===== src/rtl/int_to_fp.sv =====
// rtl/int_to_fp.sv - pipelined signed fixed-point integer to sign/exponent/mantissa float converter
// Stages: magnitude, leading-zero count, 2-bit-per-stage normalizer, then RNE rounding into the output register.
module int_to_fp #(
    parameter int INT_SIZE             = 25,
    parameter int EXPONENT_SIZE        = 8,
    parameter int MANTISSA_SIZE        = 7,
    parameter int FIXED_POINT_POSITION = 0
) (
    input  logic                     clk,
    input  logic                     rst_n,
    input  logic                     ena,
    input  logic [INT_SIZE-1:0]      din,
    input  logic                     din_valid,
    output logic                     sign,
    output logic [EXPONENT_SIZE-1:0] exponent,
    output logic [MANTISSA_SIZE-1:0] mantissa,
    output logic                     dout_valid
);

    localparam int LOG_SIZE        = $clog2(INT_SIZE);
    localparam int SHIFTER_LATENCY = (LOG_SIZE + 1) / 2;
    localparam int LZW             = 2 * SHIFTER_LATENCY;
    localparam int NW              = INT_SIZE + MANTISSA_SIZE + 2;
    localparam int EBASE           = 127 + INT_SIZE - 1 - FIXED_POINT_POSITION;

    logic                     r_s1_sign, r_s1_valid;
    logic [INT_SIZE-1:0]      r_s1_mag;
    logic                     r_s2_sign, r_s2_valid, r_s2_zero;
    logic [INT_SIZE-1:0]      r_s2_mag;
    logic [LZW-1:0]           r_s2_lz;
    logic [INT_SIZE-1:0]      r_sh_data [SHIFTER_LATENCY];
    logic [LZW-1:0]           r_sh_lz   [SHIFTER_LATENCY];
    logic [SHIFTER_LATENCY-1:0] r_sh_sign, r_sh_zero, r_sh_valid;
    logic                     r_sign, r_valid;
    logic [EXPONENT_SIZE-1:0] r_exp;
    logic [MANTISSA_SIZE-1:0] r_mant;

    logic [INT_SIZE-1:0]      w_mag;
    logic [LZW-1:0]           w_lz;
    logic                     w_found;
    logic [NW-1:0]            w_ext;
    logic [MANTISSA_SIZE-1:0] w_frac;
    logic                     w_guard, w_sticky, w_round;
    logic [MANTISSA_SIZE:0]   w_sum;
    logic [EXPONENT_SIZE-1:0] w_exp;

    // Unary minus of the most negative input yields 2^(INT_SIZE-1), which fits unsigned.
    assign w_mag = din[INT_SIZE-1] ? -din : din;

    always_comb begin
        w_lz    = '0;
        w_found = 1'b0;
        for (int i = INT_SIZE - 1; i >= 0; i--) begin
            if (!w_found && r_s1_mag[i]) begin
                w_lz    = LZW'(INT_SIZE - 1 - i);
                w_found = 1'b1;
            end
        end
    end

    // Padding below the normalized value gives zero-fill for short magnitudes and a guard bit always.
    always_comb begin
        w_ext    = {r_sh_data[SHIFTER_LATENCY-1], {(MANTISSA_SIZE + 2){1'b0}}};
        w_frac   = w_ext[NW-2 -: MANTISSA_SIZE];
        w_guard  = w_ext[NW-2-MANTISSA_SIZE];
        w_sticky = |w_ext[NW-3-MANTISSA_SIZE:0];
        w_round  = w_guard & (w_sticky | w_frac[0]);
        w_sum    = {1'b0, w_frac} + {{MANTISSA_SIZE{1'b0}}, w_round};
        w_exp    = EXPONENT_SIZE'(EBASE) - EXPONENT_SIZE'(r_sh_lz[SHIFTER_LATENCY-1])
                 + EXPONENT_SIZE'(w_sum[MANTISSA_SIZE]);
    end

    always_ff @(posedge clk or negedge rst_n) begin
        if (!rst_n) begin
            r_s1_sign  <= 1'b0;
            r_s1_valid <= 1'b0;
            r_s1_mag   <= '0;
            r_s2_sign  <= 1'b0;
            r_s2_valid <= 1'b0;
            r_s2_zero  <= 1'b0;
            r_s2_mag   <= '0;
            r_s2_lz    <= '0;
            for (int k = 0; k < SHIFTER_LATENCY; k++) begin
                r_sh_data[k] <= '0;
                r_sh_lz[k]   <= '0;
            end
            r_sh_sign  <= '0;
            r_sh_zero  <= '0;
            r_sh_valid <= '0;
            r_sign     <= 1'b0;
            r_valid    <= 1'b0;
            r_exp      <= '0;
            r_mant     <= '0;
        end else if (ena) begin
            r_s1_sign  <= din[INT_SIZE-1];
            r_s1_valid <= din_valid;
            r_s1_mag   <= w_mag;

            r_s2_sign  <= r_s1_sign;
            r_s2_valid <= r_s1_valid;
            r_s2_zero  <= ~|r_s1_mag;
            r_s2_mag   <= r_s1_mag;
            r_s2_lz    <= w_lz;

            // Stage k applies lz bits [2k+1:2k]; masking keeps the shift amount at full width.
            r_sh_data[0]  <= r_s2_mag << (r_s2_lz & LZW'(3));
            r_sh_lz[0]    <= r_s2_lz;
            r_sh_sign[0]  <= r_s2_sign;
            r_sh_zero[0]  <= r_s2_zero;
            r_sh_valid[0] <= r_s2_valid;
            for (int k = 1; k < SHIFTER_LATENCY; k++) begin
                r_sh_data[k]  <= r_sh_data[k-1] << (r_sh_lz[k-1] & (LZW'(3) << (2 * k)));
                r_sh_lz[k]    <= r_sh_lz[k-1];
                r_sh_sign[k]  <= r_sh_sign[k-1];
                r_sh_zero[k]  <= r_sh_zero[k-1];
                r_sh_valid[k] <= r_sh_valid[k-1];
            end

            r_valid <= r_sh_valid[SHIFTER_LATENCY-1];
            if (r_sh_zero[SHIFTER_LATENCY-1]) begin
                r_sign <= 1'b0;
                r_exp  <= '0;
                r_mant <= '0;
            end else begin
                r_sign <= r_sh_sign[SHIFTER_LATENCY-1];
                r_exp  <= w_exp;
                r_mant <= w_sum[MANTISSA_SIZE-1:0];
            end
        end
    end

    assign sign       = r_sign;
    assign exponent   = r_exp;
    assign mantissa   = r_mant;
    assign dout_valid = r_valid;

endmodule

===== config.mk =====
export PLATFORM = asap7
export DESIGN_NAME = int_to_fp
export DESIGN_NICKNAME = d
export VERILOG_FILES = /design/src/rtl/int_to_fp.sv
export SDC_FILE = /design/constraint.sdc
export NUM_CORES = 1
export LEC_CHECK = 0
export BUFFER_PORTS_ARGS = -buffer_cell BUFx3_ASAP7_75t_R
export CORE_MARGIN = 1.5
export CORE_UTILIZATION = 35
export CORNER = TC
export CTS_BUF_LIST = BUFx8_ASAP7_75t_R
export DETAILED_ROUTE_END_ITERATION = 12
export GPL_TIMING_DRIVEN = 0
export HOLD_SLACK_MARGIN = 5.0
export PLACE_DENSITY = 0.58
export SYNTH_ARGS = -nofsm -noshare
export SYNTH_HDL_FRONTEND = slang
export SYNTH_SLANG_ARGS = --single-unit
export TNS_END_PERCENT = 20

===== constraint.sdc =====
# times in ps, capacitances in fF
create_clock -name clk -period 275 [get_ports clk]
set_input_delay 27.5 -clock clk [delete_from_list [all_inputs] [get_ports clk]]
set_output_delay 27.5 -clock clk [all_outputs]
set_load 2 [all_outputs]

==> summary.txt, run 1 <==
=====================================================================================
Maximum clock frequency                                                      3630 MHz
Count of routing violations after the opening detailed-route iteration            190
Worst ir drop on vdd                                                        0.00437 V
LEAKAGE                                                                      0.106 uW
Cell chain of the critical path                                          AND4x2 > AND5x2 > AND4x1 > AO221x1 > OA22x2
Number of nets at the end of the flow                                            1198
Largest stage delay, worst path                                                 70 ps
Highest-delay cell along the critical path                                DFFASRHQNx1
Max-capacitance violation count                                                     0
HPWL after detailed placement                                                 2.22 mm
Total congestion overflow                                                           0
Wirelength per Cell                                                      2.20 microns
Number of global-route vias before repair                                        8378
Setup TNS after final layout                                                -0.265 ps
Total length of routed wires                                                  2.92 mm
Yosys reg bits                                                                    171
Root buffer cell                                                                BUFx8
GRT Overall Usage                                                               7.06%
Sequential cell area fraction in the yosys report                               48.3%
Final Max Tran Viols                                                                0
# IOs                                                                              46
Antenna diode count                                                                 0
Fraction of the core area covered by cells at the end of the flow               41.9%
Shortest period the worst path allows                                          275 ps
Die area                                                                    510 sq um
Worst skew pair latency                                                         66 ps
Slew margin rel.                                                                20.3%
Outcome                                                                  finished with violations
Worst slack after detailed placement                                         -10.4 ps
Type of the most critical hold path                                         in -> reg
Portion of synthesized cell area occupied by the leading cell type              48.3%
Final period utilization                                                         100%
Routed vias                                                                      9051
Unrepaired setup endpoints after global routing                                  true
Mean area per synthesized cell                                            0.149 sq um
Violated checks                                                          negative setup slack
Ranking of synthesized cells by area                                     DFFASRHQNx1 48%, OA21x2 5.6%, NAND2x1 5.1%
Fraction of final layout cells with drive strength greater than 1               35.4%
Startpoint-to-endpoint class of the critical path                          reg -> reg
Required time at the endpoint of the critical path                             324 ps
Total of fill cells in the finished design                                       1912
Largest buffer count on any clock path                                              2
Syn-to-layout area delta                                                        18.6%
TritonCTS Buffers                                                                  17
Largest net degree at the start of global routing                                  62
# setup viols final                                                                 1
Drt drc                                                                             0
Critical path peak fanout                                                           6
DR vias/cell                                                                     6.83
Total power of the final layout                                               1950 uW
Setup skew after layout                                                       5.42 ps
Port-buffer cells                                                                  43
Maximum level of the CTS H-tree                                                     4
Number of sinks handled by clock tree synthesis                                   171
Cells after Synth                                                                 898
Startpoint type of the worst setup path                                     flip-flop
Clock-pin slew on the worst setup and hold paths                                20 ps
Cell area after synthesis                                                   134 sq um
Final setup slack of the worst path                                         -0.265 ps
Synth Warn #                                                                        1
Row cnt                                                                            72
Number of distinct library cells after synthesis                                   33
Pre-Repair DR Iteration Count                                                       4
Clock tree from TritonCTS                                                       built
Final weighted congestion in routability-driven placement                       0.554
Cell type with the largest total area after synthesis                     DFFASRHQNx1
Global-route wire length before repair                                        4.54 mm
Final-report hold violation count                                                   0
Initial core utilization                                                        35.3%
Antenna violation net count after detailed routing                                  0
Worst Hold Margin                                                             9.40 ps
Worst-margin pin slew                                                          255 ps
Die Span Y                                                               22.6 microns
Type of element capturing the critical path                                 flip-flop
Area of the core                                                            380 sq um
Horizontal die dimension                                                 22.6 microns
PwrDens                                                                  12200 mW/mm^2
Critical path arrival                                                          324 ps
=====================================================================================
[area by class of cell]
type	instances	area [sq um]	share of cell area (%)
Sequential cell	171	64.8	40.8
Multi-Input combinational cell	588	61.4	38.6
Tie cell	171	7.48	4.70
Timing Repair Buffer	82	7.46	4.69
Buffer	61	4.68	2.94
Tap cell	144	4.20	2.64
Inverter	77	3.38	2.13
Clock buffer	17	2.97	1.87
Clock inverter	15	2.64	1.66
[power breakdown]
part / internal, uW / switching [uW] / total (uW)
Sequential: 755 / 108 / 863
Clock: 244 / 310 / 554
Combinational: 271 / 259 / 530
[cells in the final DEF, fill, tap and decap left out, drive strengths merged, types with 9 or more instances in the layout]
| master | count |
|---|---|
| AND2 | 60 |
| AND3 | 20 |
| AND4 | 16 |
| AO21 | 68 |
| AO22 | 9 |
| AOI21 | 39 |
| BUF | 160 |
| DFFASRHQN | 171 |
| INV | 87 |
| NAND2 | 78 |
| OA21 | 73 |
| OA211 | 34 |
| OA22 | 14 |
| OAI21 | 45 |
| OR2 | 24 |
| OR3 | 39 |
| OR4 | 12 |
| TIEHI | 171 |
| XOR2 | 14 |
[sequential cells by signal, indices dropped and copies added, names as in the netlist, 3 cells and up]
name        flops
r_sh_data      72
r_s1_mag       25
r_s2_mag       24
r_sh_lz        15
exponent        7
mantissa        7
r_s2_lz         5
r_sh_sign       3
r_sh_valid      3
r_sh_zero       3
[critical path, delay by kind of cell, from the launching register on]
family,cells,cell delay (ps)
AOI/OAI and AO/OA,2,50
and+or+nand+nor,3,136
DFF,1,70
[cells in the mapped netlist]
cell type      n
AND4x1        16
OAI21x1       45
AND3x1        17
BUFx2         57
XNOR2x2        6
AO32x1         4
OAI22x1        7
AO21x1        68
AOI211x1       5
OR2x2         24
AOI21x1       39
OA211x2       34
NOR2x1         5
OA22x2        14
OA21x2        73
OR4x1          8
OA222x2        3
OA31x2         4
OR5x1          2
AO22x1         9
AO221x1        3
XOR2x2        14
TIEHIx1        1
AND2x2        60
NAND2x1       78
OR3x1         39
AND5x1         4
BUFx3          1
DFFASRHQNx1  171
INVx1         77
BUFx6f         3
OR4x2          4
AND3x2         3
[routing by layer]
metal	track usage (%)	vias up	wire (microns)
M1	-	3474	-
M2	16.0	5163	1140
M3	15.0	380	1510
M4	1.87	34	210
M5	1.48	0	49
M6	0	0	0
M7	0	-	0
[worst paths after layout]
| kind | startpoint | end | slack, ps | depth (start not counted) |
|---|---|---|---|---|
| max | r_s1_mag[9] | r_s2_lz[0] | -0.3 | 5 |
| min | din[12] | r_s1_mag[12] | 9 | 3 |
| max reg2reg | r_s1_mag[9] | r_s2_lz[0] | -0.3 | 5 |
| min reg2reg | r_sh_data[4] | r_sh_data[4] | 55 | 1 |
| max in group asynchronous | rst_n | r_sh_lz[16] | 148 | 4 |
| min in group asynchronous | rst_n | r_sh_lz[4] | 16 | 4 |
[metrics by stage]
| stage | area [sq um] | std cells |
|---|---|---|
| after detailed placement | 150 | 1257 |
| after global routing | 159 | 1326 |
| after global placement | 150 | 1255 |
| final | 159 | 1326 |
| after CTS | 158 | 1321 |
| after floorplan | 142 | 1068 |
[cell families (layout without fill, tap and decap cells)]
kind of cell | Yosys count | after routing | synth area share (%)
buffers and inverters | 138 | 252 | 6.00
AOI/OAI and AO/OA | 308 | 308 | 25.8
DFF | 171 | 171 | 48.3
other | 1 | 171 | 0.0326
xor gates and xnor gates | 20 | 20 | 2.39
and+or+nand+nor | 260 | 260 | 17.5
[repair_timing]
item | in CTS | in global routing
hold buffers | 29 | 1
hold endpoints to repair | 76 | 1
pin swaps | 0 | 1
resized for setup | 2 | 2
setup buffers | 3 | 4
setup endpoints to repair | 15 | 9
Power figures use the tool's default switching activity.
==> inputs of run 2 (changes only) <==
--- a/config.mk
+++ b/config.mk
@@ -6,7 +6,6 @@
 export NUM_CORES = 1
 export LEC_CHECK = 0
 export BUFFER_PORTS_ARGS = -buffer_cell BUFx3_ASAP7_75t_R
-export CORE_MARGIN = 1.5
 export CORE_UTILIZATION = 35
 export CORNER = TC
 export CTS_BUF_LIST = BUFx8_ASAP7_75t_R
@@ -14,6 +13,7 @@
 export GPL_TIMING_DRIVEN = 0
 export HOLD_SLACK_MARGIN = 5.0
 export PLACE_DENSITY = 0.58
+export SETUP_SLACK_MARGIN = 15.0
 export SYNTH_ARGS = -nofsm -noshare
 export SYNTH_HDL_FRONTEND = slang
 export SYNTH_SLANG_ARGS = --single-unit
==> run 2 against run 1 <==
Net effect:
- the run now ends clean
- maximum frequency is 5.6% higher
- via count increased by 2.3%
- global-route usage grew 0.84 points
- critical path depth stayed put
- first-iteration DRC count rose by 32%
- final cell count is 0.45% higher
- sequential cell count unchanged
- clock power down 5.4%
==> summary.txt, run 2 (synthesis results as in run 1) <==
=====================================================================================
Max-capacitance violation count                                                     0
TritonCTS Buffers                                                                  17
Number of nets at the end of the flow                                            1204
Row cnt                                                                            72
Share of total power in sequential cells                                        44.8%
GRT Overall Usage                                                               7.90%
Area of the core                                                            380 sq um
Total congestion overflow                                                           0
CP delay by family, top                                                  simple AND/OR/NAND/NOR gates
Fraction of final layout cells with drive strength greater than 1               35.7%
Final weighted congestion in routability-driven placement                       0.558
# IOs                                                                              46
HPWL after detailed placement                                                 2.19 mm
Routing usage on M4                                                             2.30%
Flip-flop count of the largest register after layout                               72
Final-report hold violation count                                                   0
Worst skew pair latency                                                         68 ps
Clock tree from TritonCTS                                                       built
Commonest cells after routing, fill and taps aside                       171 x DFFASRHQNx1, 171 x TIEHIx1, 84 x BUFx2
Largest stage delay, worst path                                                 69 ps
Number of sinks handled by clock tree synthesis                                   171
Final period utilization                                                        94.8%
Root buffer cell                                                                BUFx8
Largest net degree at the start of global routing                                  69
Switching share of power                                                        34.3%
Registers with the highest flip-flop counts                              r_sh_data (72), r_s1_mag (25), r_s2_mag (24)
Die Span Y                                                               21.6 microns
GRT M2 Usage                                                                    17.9%
Type of element capturing the critical path                                 flip-flop
Startpoint-to-endpoint class of the critical path                          reg -> reg
Number of global-route vias before repair                                        8510
Horizontal die dimension                                                 21.6 microns
Largest buffer count on any clock path                                              2
Final Max Tran Viols                                                                0
Syn-to-layout area delta                                                        18.1%
PwrDens                                                                  12100 mW/mm^2
Routed vias                                                                      9261
Most Crowded Layer GR                                                              M2
DR vias/cell                                                                     6.95
M3 routing resource usage after global routing                                  16.8%
Count of routing violations after the opening detailed-route iteration            250
Outcome                                                                     completed
Slew margin rel.                                                                49.7%
Critical path buffers and inverters                                                 0
Total power of the final layout                                               1920 uW
Worst-margin pin slew                                                          161 ps
LEAKAGE                                                                      0.106 uW
Global-route wire length before repair                                        4.56 mm
Antenna violation net count after detailed routing                                  0
Type of the most critical hold path                                         in -> reg
Port-buffer cells                                                                  43
Internal portion of total power                                               1260 uW
Initial core utilization                                                        35.3%
Total length of routed wires                                                  2.94 mm
Die area                                                                    466 sq um
Critical path peak fanout                                                           3
Worst ir drop on vdd                                                        0.00367 V
Cell chain of the critical path                                          AND4x2 > AND5x1 > AND4x1 > AO221x1 > OA22x2
Part of the power in combinational logic                                        27.9%
Shortest period the worst path allows                                          261 ps
Clk network pwr share                                                           27.2%
Maximum clock frequency                                                      3840 MHz
Clock-pin slew on the worst setup and hold paths                                18 ps
Critical path arrival                                                          308 ps
Startpoint type of the worst setup path                                     flip-flop
Unrepaired setup endpoints after global routing                                  true
Pre-Repair DR Iteration Count                                                       3
Total of fill cells in the finished design                                       1910
Register bank with the most flops                                           r_sh_data
Maximum level of the CTS H-tree                                                     4
Required time at the endpoint of the critical path                             323 ps
Setup skew after layout                                                       6.37 ps
Antenna diode count                                                                 0
Setup TNS after final layout                                                     0 ps
Wirelength per Cell                                                      2.21 microns
# setup viols final                                                                 0
Highest-delay cell along the critical path                                DFFASRHQNx1
Drt drc                                                                             0
Net load switching power                                                       659 uW
=====================================================================================
[run 2: changes by cell type in the layout (fill, tap and decap cells not counted), moves of 2 or more]
cell	delta
BUFx2	-3
BUFx3	+9
CKINVDCx5p33	-3
INVx1	+2
INVx2	+3
INVx4	-2
INVx5	+4
INVx6	-2
[run 2: timing repair]
action,in CTS,in global routing
hold endpoints to repair,52,2
setup buffers,13,3
setup endpoints to repair,24,21
pin swaps,1,3
hold buffers,25,2
resized for setup,3,2
[run 2: tightest hold or removal path, cell delays in order]
cell and delay (ps):
BUFx3 14, OR2x2 24, OAI21x1 9, AND3x2 15
[run 2: layer usage]
| layer | vias to the layer above | wire length [microns] |
|---|---|---|
| M1 | 3486 | - |
| M4 | 31 | 222 |
| M2 | 5396 | 1140 |
| M5 | 0 | 43 |
| M7 | - | 0 |
| M3 | 348 | 1530 |
| M6 | 0 | 0 |
[run 2: layout make-up]
type / count / area (sq um) / share of cell area [%]
plain buffers: 61 / 4.68 / 2.96
clock inverters: 15 / 1.44 / 0.912
multi-input cells: 588 / 61.3 / 38.7
tie cells: 171 / 7.48 / 4.72
well taps: 144 / 4.20 / 2.65
clock buffers: 17 / 2.97 / 1.88
flip-flops and latches: 171 / 64.8 / 40.9
repair buffers: 88 / 8.03 / 5.07
inverters: 77 / 3.38 / 2.14
[run 2: power by group through the flow]
stage	sequential [uW]	combinational (uW)	clock, uW
2_1_floorplan	863	419	0
3_3_place_gp	884	507	0
3_5_place_dp	884	514	0
4_1_cts	863	536	529
5_1_grt	870	566	551
6_report	862	537	524
[run 2: worst paths after layout]
kind,start,end,slack (ps),cells after the start
setup / recovery,r_s1_mag[9],r_s2_lz[0],14,5
hold / removal,din[21],r_s1_mag[22],9,4
setup reg to reg,r_s1_mag[9],r_s2_lz[0],14,5
hold reg to reg,r_sh_data[37],r_sh_data[37],55,1
max in group asynchronous,rst_n,r_sh_data[1],190,4
min in group asynchronous,rst_n,r_sh_lz[3],13,4
[run 2: metrics by stage]
step | util [%] | std cells | instance area (sq um) | setup slack (ps) | hold WS, ps
floorplan | - | 1068 | 142 | 14.4 | 6.34
global placement | 39.4 | 1255 | 150 | -10.2 | 50.0
detailed placement | 39.6 | 1257 | 150 | -10.6 | 42.2
CTS | 41.5 | 1327 | 158 | 9.79 | 5.20
global route | 41.7 | 1332 | 158 | 9.38 | 5.51
finish | 41.7 | 1332 | 158 | 14.4 | 9.10
==> inputs of run 3 (changes only) <==
--- a/config.mk
+++ b/config.mk
@@ -13,6 +13,7 @@
 export GPL_TIMING_DRIVEN = 0
 export HOLD_SLACK_MARGIN = 5.0
 export PLACE_DENSITY = 0.58
+export REMOVE_ABC_BUFFERS = 1
 export SETUP_SLACK_MARGIN = 15.0
 export SYNTH_ARGS = -nofsm -noshare
 export SYNTH_HDL_FRONTEND = slang
==> run 3 against run 2 <==
Net effect:
- final cell count is 2.3% lower
- count of clock-buffer cells in the layout stayed put
- clock power increased by 6.3%
- sequential cell count did not move
- global-route usage down 1.4 points
- first-iteration DRC count decreased by 24%
- core utilization increased by 0.70 points
- largest cell class unchanged
==> summary.txt, run 3 (synthesis results as in run 1) <==
=====================================================================================
Outcome                                                                     completed
Shortest period the worst path allows                                          267 ps
Flip-flop count of the largest register after layout                               72
Multi-input combinational cell area                                        61.6 sq um
Syn-to-layout area delta                                                        20.0%
Antenna violation net count after detailed routing                                  0
Worst slack after detailed placement                                          -140 ps
Commonest cells after routing, fill and taps aside                       171 x DFFASRHQNx1, 171 x TIEHIx1, 78 x NAND2x1
Setup skew after layout                                                       7.39 ps
Startpoint-to-endpoint class of the critical path                          reg -> reg
GRT Overall Usage                                                               6.54%
Antenna diode count                                                                 0
Total congestion overflow                                                           0
Area of the core                                                            380 sq um
Final-report hold violation count                                                   0
Clock-pin slew on the worst setup and hold paths                                21 ps
Setup TNS after final layout                                                     0 ps
# setup viols final                                                                 0
Fraction of final layout cells with drive strength greater than 1               34.7%
Initial core utilization                                                        35.3%
# IOs                                                                              46
Root buffer cell                                                                BUFx8
Row cnt                                                                            72
Largest stage delay, worst path                                                 65 ps
End of the worst register-to-register path                                 r_s2_lz[2]
LEAKAGE                                                                      0.111 uW
Net load switching power                                                       668 uW
Slew margin rel.                                                                23.4%
Number of sinks handled by clock tree synthesis                                   171
PwrDens                                                                  12100 mW/mm^2
Number of global-route vias before repair                                        7818
Total of fill cells in the finished design                                       1911
Source of the worst hold timing path                                           din[3]
Worst-margin pin slew                                                          245 ps
Global-route wire length before repair                                        3.97 mm
DR vias/cell                                                                     6.59
Maximum level of the CTS H-tree                                                     4
Unrepaired setup endpoints after global routing                                  true
Count of routing violations after the opening detailed-route iteration            191
Worst skew pair latency                                                         68 ps
Port-buffer cells                                                                  45
Critical path buffers and inverters                                                 0
Wirelength per Cell                                                      1.86 microns
Type of the most critical hold path                                         in -> reg
Final Max Tran Viols                                                                0
Registers with the highest flip-flop counts                              r_sh_data (72), r_s1_mag (25), r_s2_mag (24)
Cell chain of the critical path                                          AND4x2 > AND5x2 > AND4x1 > AO32x1 > OA21x2
Hold path depth                                                                     3
Largest buffer count on any clock path                                              2
Count of non-filler cells in the finished layout                                 1302
Switching share of power                                                        34.2%
Capture endpoint of the worst hold path                                   r_s1_mag[3]
Share of total power in sequential cells                                        44.0%
Required time at the endpoint of the critical path                             321 ps
Final period utilization                                                        97.0%
Final setup slack of the worst path                                           8.28 ps
Highest-delay cell along the critical path                                DFFASRHQNx1
Clock tree from TritonCTS                                                       built
Number of nets at the end of the flow                                            1174
Pre-Repair DR Iteration Count                                                       4
Max-capacitance violation count                                                     0
Horizontal die dimension                                                 21.6 microns
Part of the power in combinational logic                                        27.5%
Die Span Y                                                               21.6 microns
Largest net degree at the start of global routing                                  66
Critical path arrival                                                          313 ps
Maximum clock frequency                                                      3750 MHz
Fraction of the core area covered by cells at the end of the flow               42.4%
Die area                                                                    466 sq um
Clk network pwr share                                                           28.5%
Worst ir drop on vdd                                                        0.00494 V
Placed cell count                                                                1204
Register bank with the most flops                                           r_sh_data
Startpoint type of the worst setup path                                     flip-flop
Sequential Area                                                            64.8 sq um
Worst-case reg-to-reg path depth                                                    5
Internal portion of total power                                               1280 uW
Total length of routed wires                                                  2.42 mm
Critical path peak fanout                                                           3
Type of element capturing the critical path                                 flip-flop
HPWL after detailed placement                                                 1.66 mm
Routed vias                                                                      8584
TritonCTS Buffers                                                                  17
Worst-case register-to-register setup slack                                      8 ps
Final weighted congestion in routability-driven placement                       0.537
Source of the worst register-to-register timing path                     r_s1_mag[22]
Drt drc                                                                             0
CP delay by family, top                                                  simple AND/OR/NAND/NOR gates
=====================================================================================
[run 3: cell count changes in the layout (fill, tap and decap cells not counted), moves of 2 or more]
cell and change:
BUFx16f +3, BUFx2 -54, BUFx24 +4, BUFx3 +10, BUFx4f +2, BUFx6f +2
CKINVDCx6p67 +2, INVx1 -6, INVx3 +4, INVx4 -3, INVx6 +2
[run 3: worst max path at each step]
stage | startpoint | cells past startpoint | end | slack [ps]
2_1_floorplan | ena | 2 | r_s1_mag[20] | -469
6_report | r_s1_mag[22] | 5 | r_s2_lz[2] | 8
4_1_cts | r_s1_mag[18] | 5 | r_s2_lz[2] | -1
5_1_grt | r_s1_mag[23] | 5 | r_s2_lz[2] | 3
3_3_place_gp | ena | 4 | r_s1_mag[22] | -951
3_5_place_dp | ena | 9 | r_s2_lz[4] | -140
[run 3: through the flow]
step                hold slack (ps)  area [sq um]  power (uW)
floorplan                      6.34           137        1260
global placement               50.2           145        1380
detailed placement             48.1           148        1380
CTS                            5.21           159        1960
global route                   5.20           161        2020
finish                         8.68           161        1950
[run 3: power groups by stage]
stage	logic, uW	registers [uW]	clock network, uW
after floorplan	389	873	0
after global placement	484	893	0
after detailed placement	486	892	0
after CTS	524	865	567
after global routing	568	868	586
final	537	859	557
[run 3: layout make-up]
type,instances,area share [%]
Sequential cell,171,40.3
Timing Repair Buffer,118,8.28
Tie cell,171,4.65
Inverter,77,2.40
Tap cell,144,2.61
Clock buffer,17,1.85
Timing Repair inverter,1,0.0724
Multi-Input combinational cell,588,38.3
Clock inverter,15,1.62
[run 3: layer usage]
metal  GRT usage, %  up-vias  wire, microns
M1                -     3426              -
M2             15.4     4882           1010
M3             13.7      248           1260
M4             1.57       28            119
M5             1.18        0             26
M6                0        0              0
M7                0        -              0
[run 3: what timing repair did]
item                                    in CTS  in global routing
hold buffers                                27                  3
setup buffers                               14                 19
hold endpoints to repair                    90                  3
pin swaps                                    5                 10
gates cloned                                 3                  0
gates resized for setup                     28                  6
endpoints found under the setup margin     108                 36
[run 3: worst register-to-register path: stages (launching register included)]
cell and delay [ps]:
DFFASRHQNx1 65, AND4x2 49, AND5x2 46, AND4x1 38, AO32x1 28, OA21x2 22
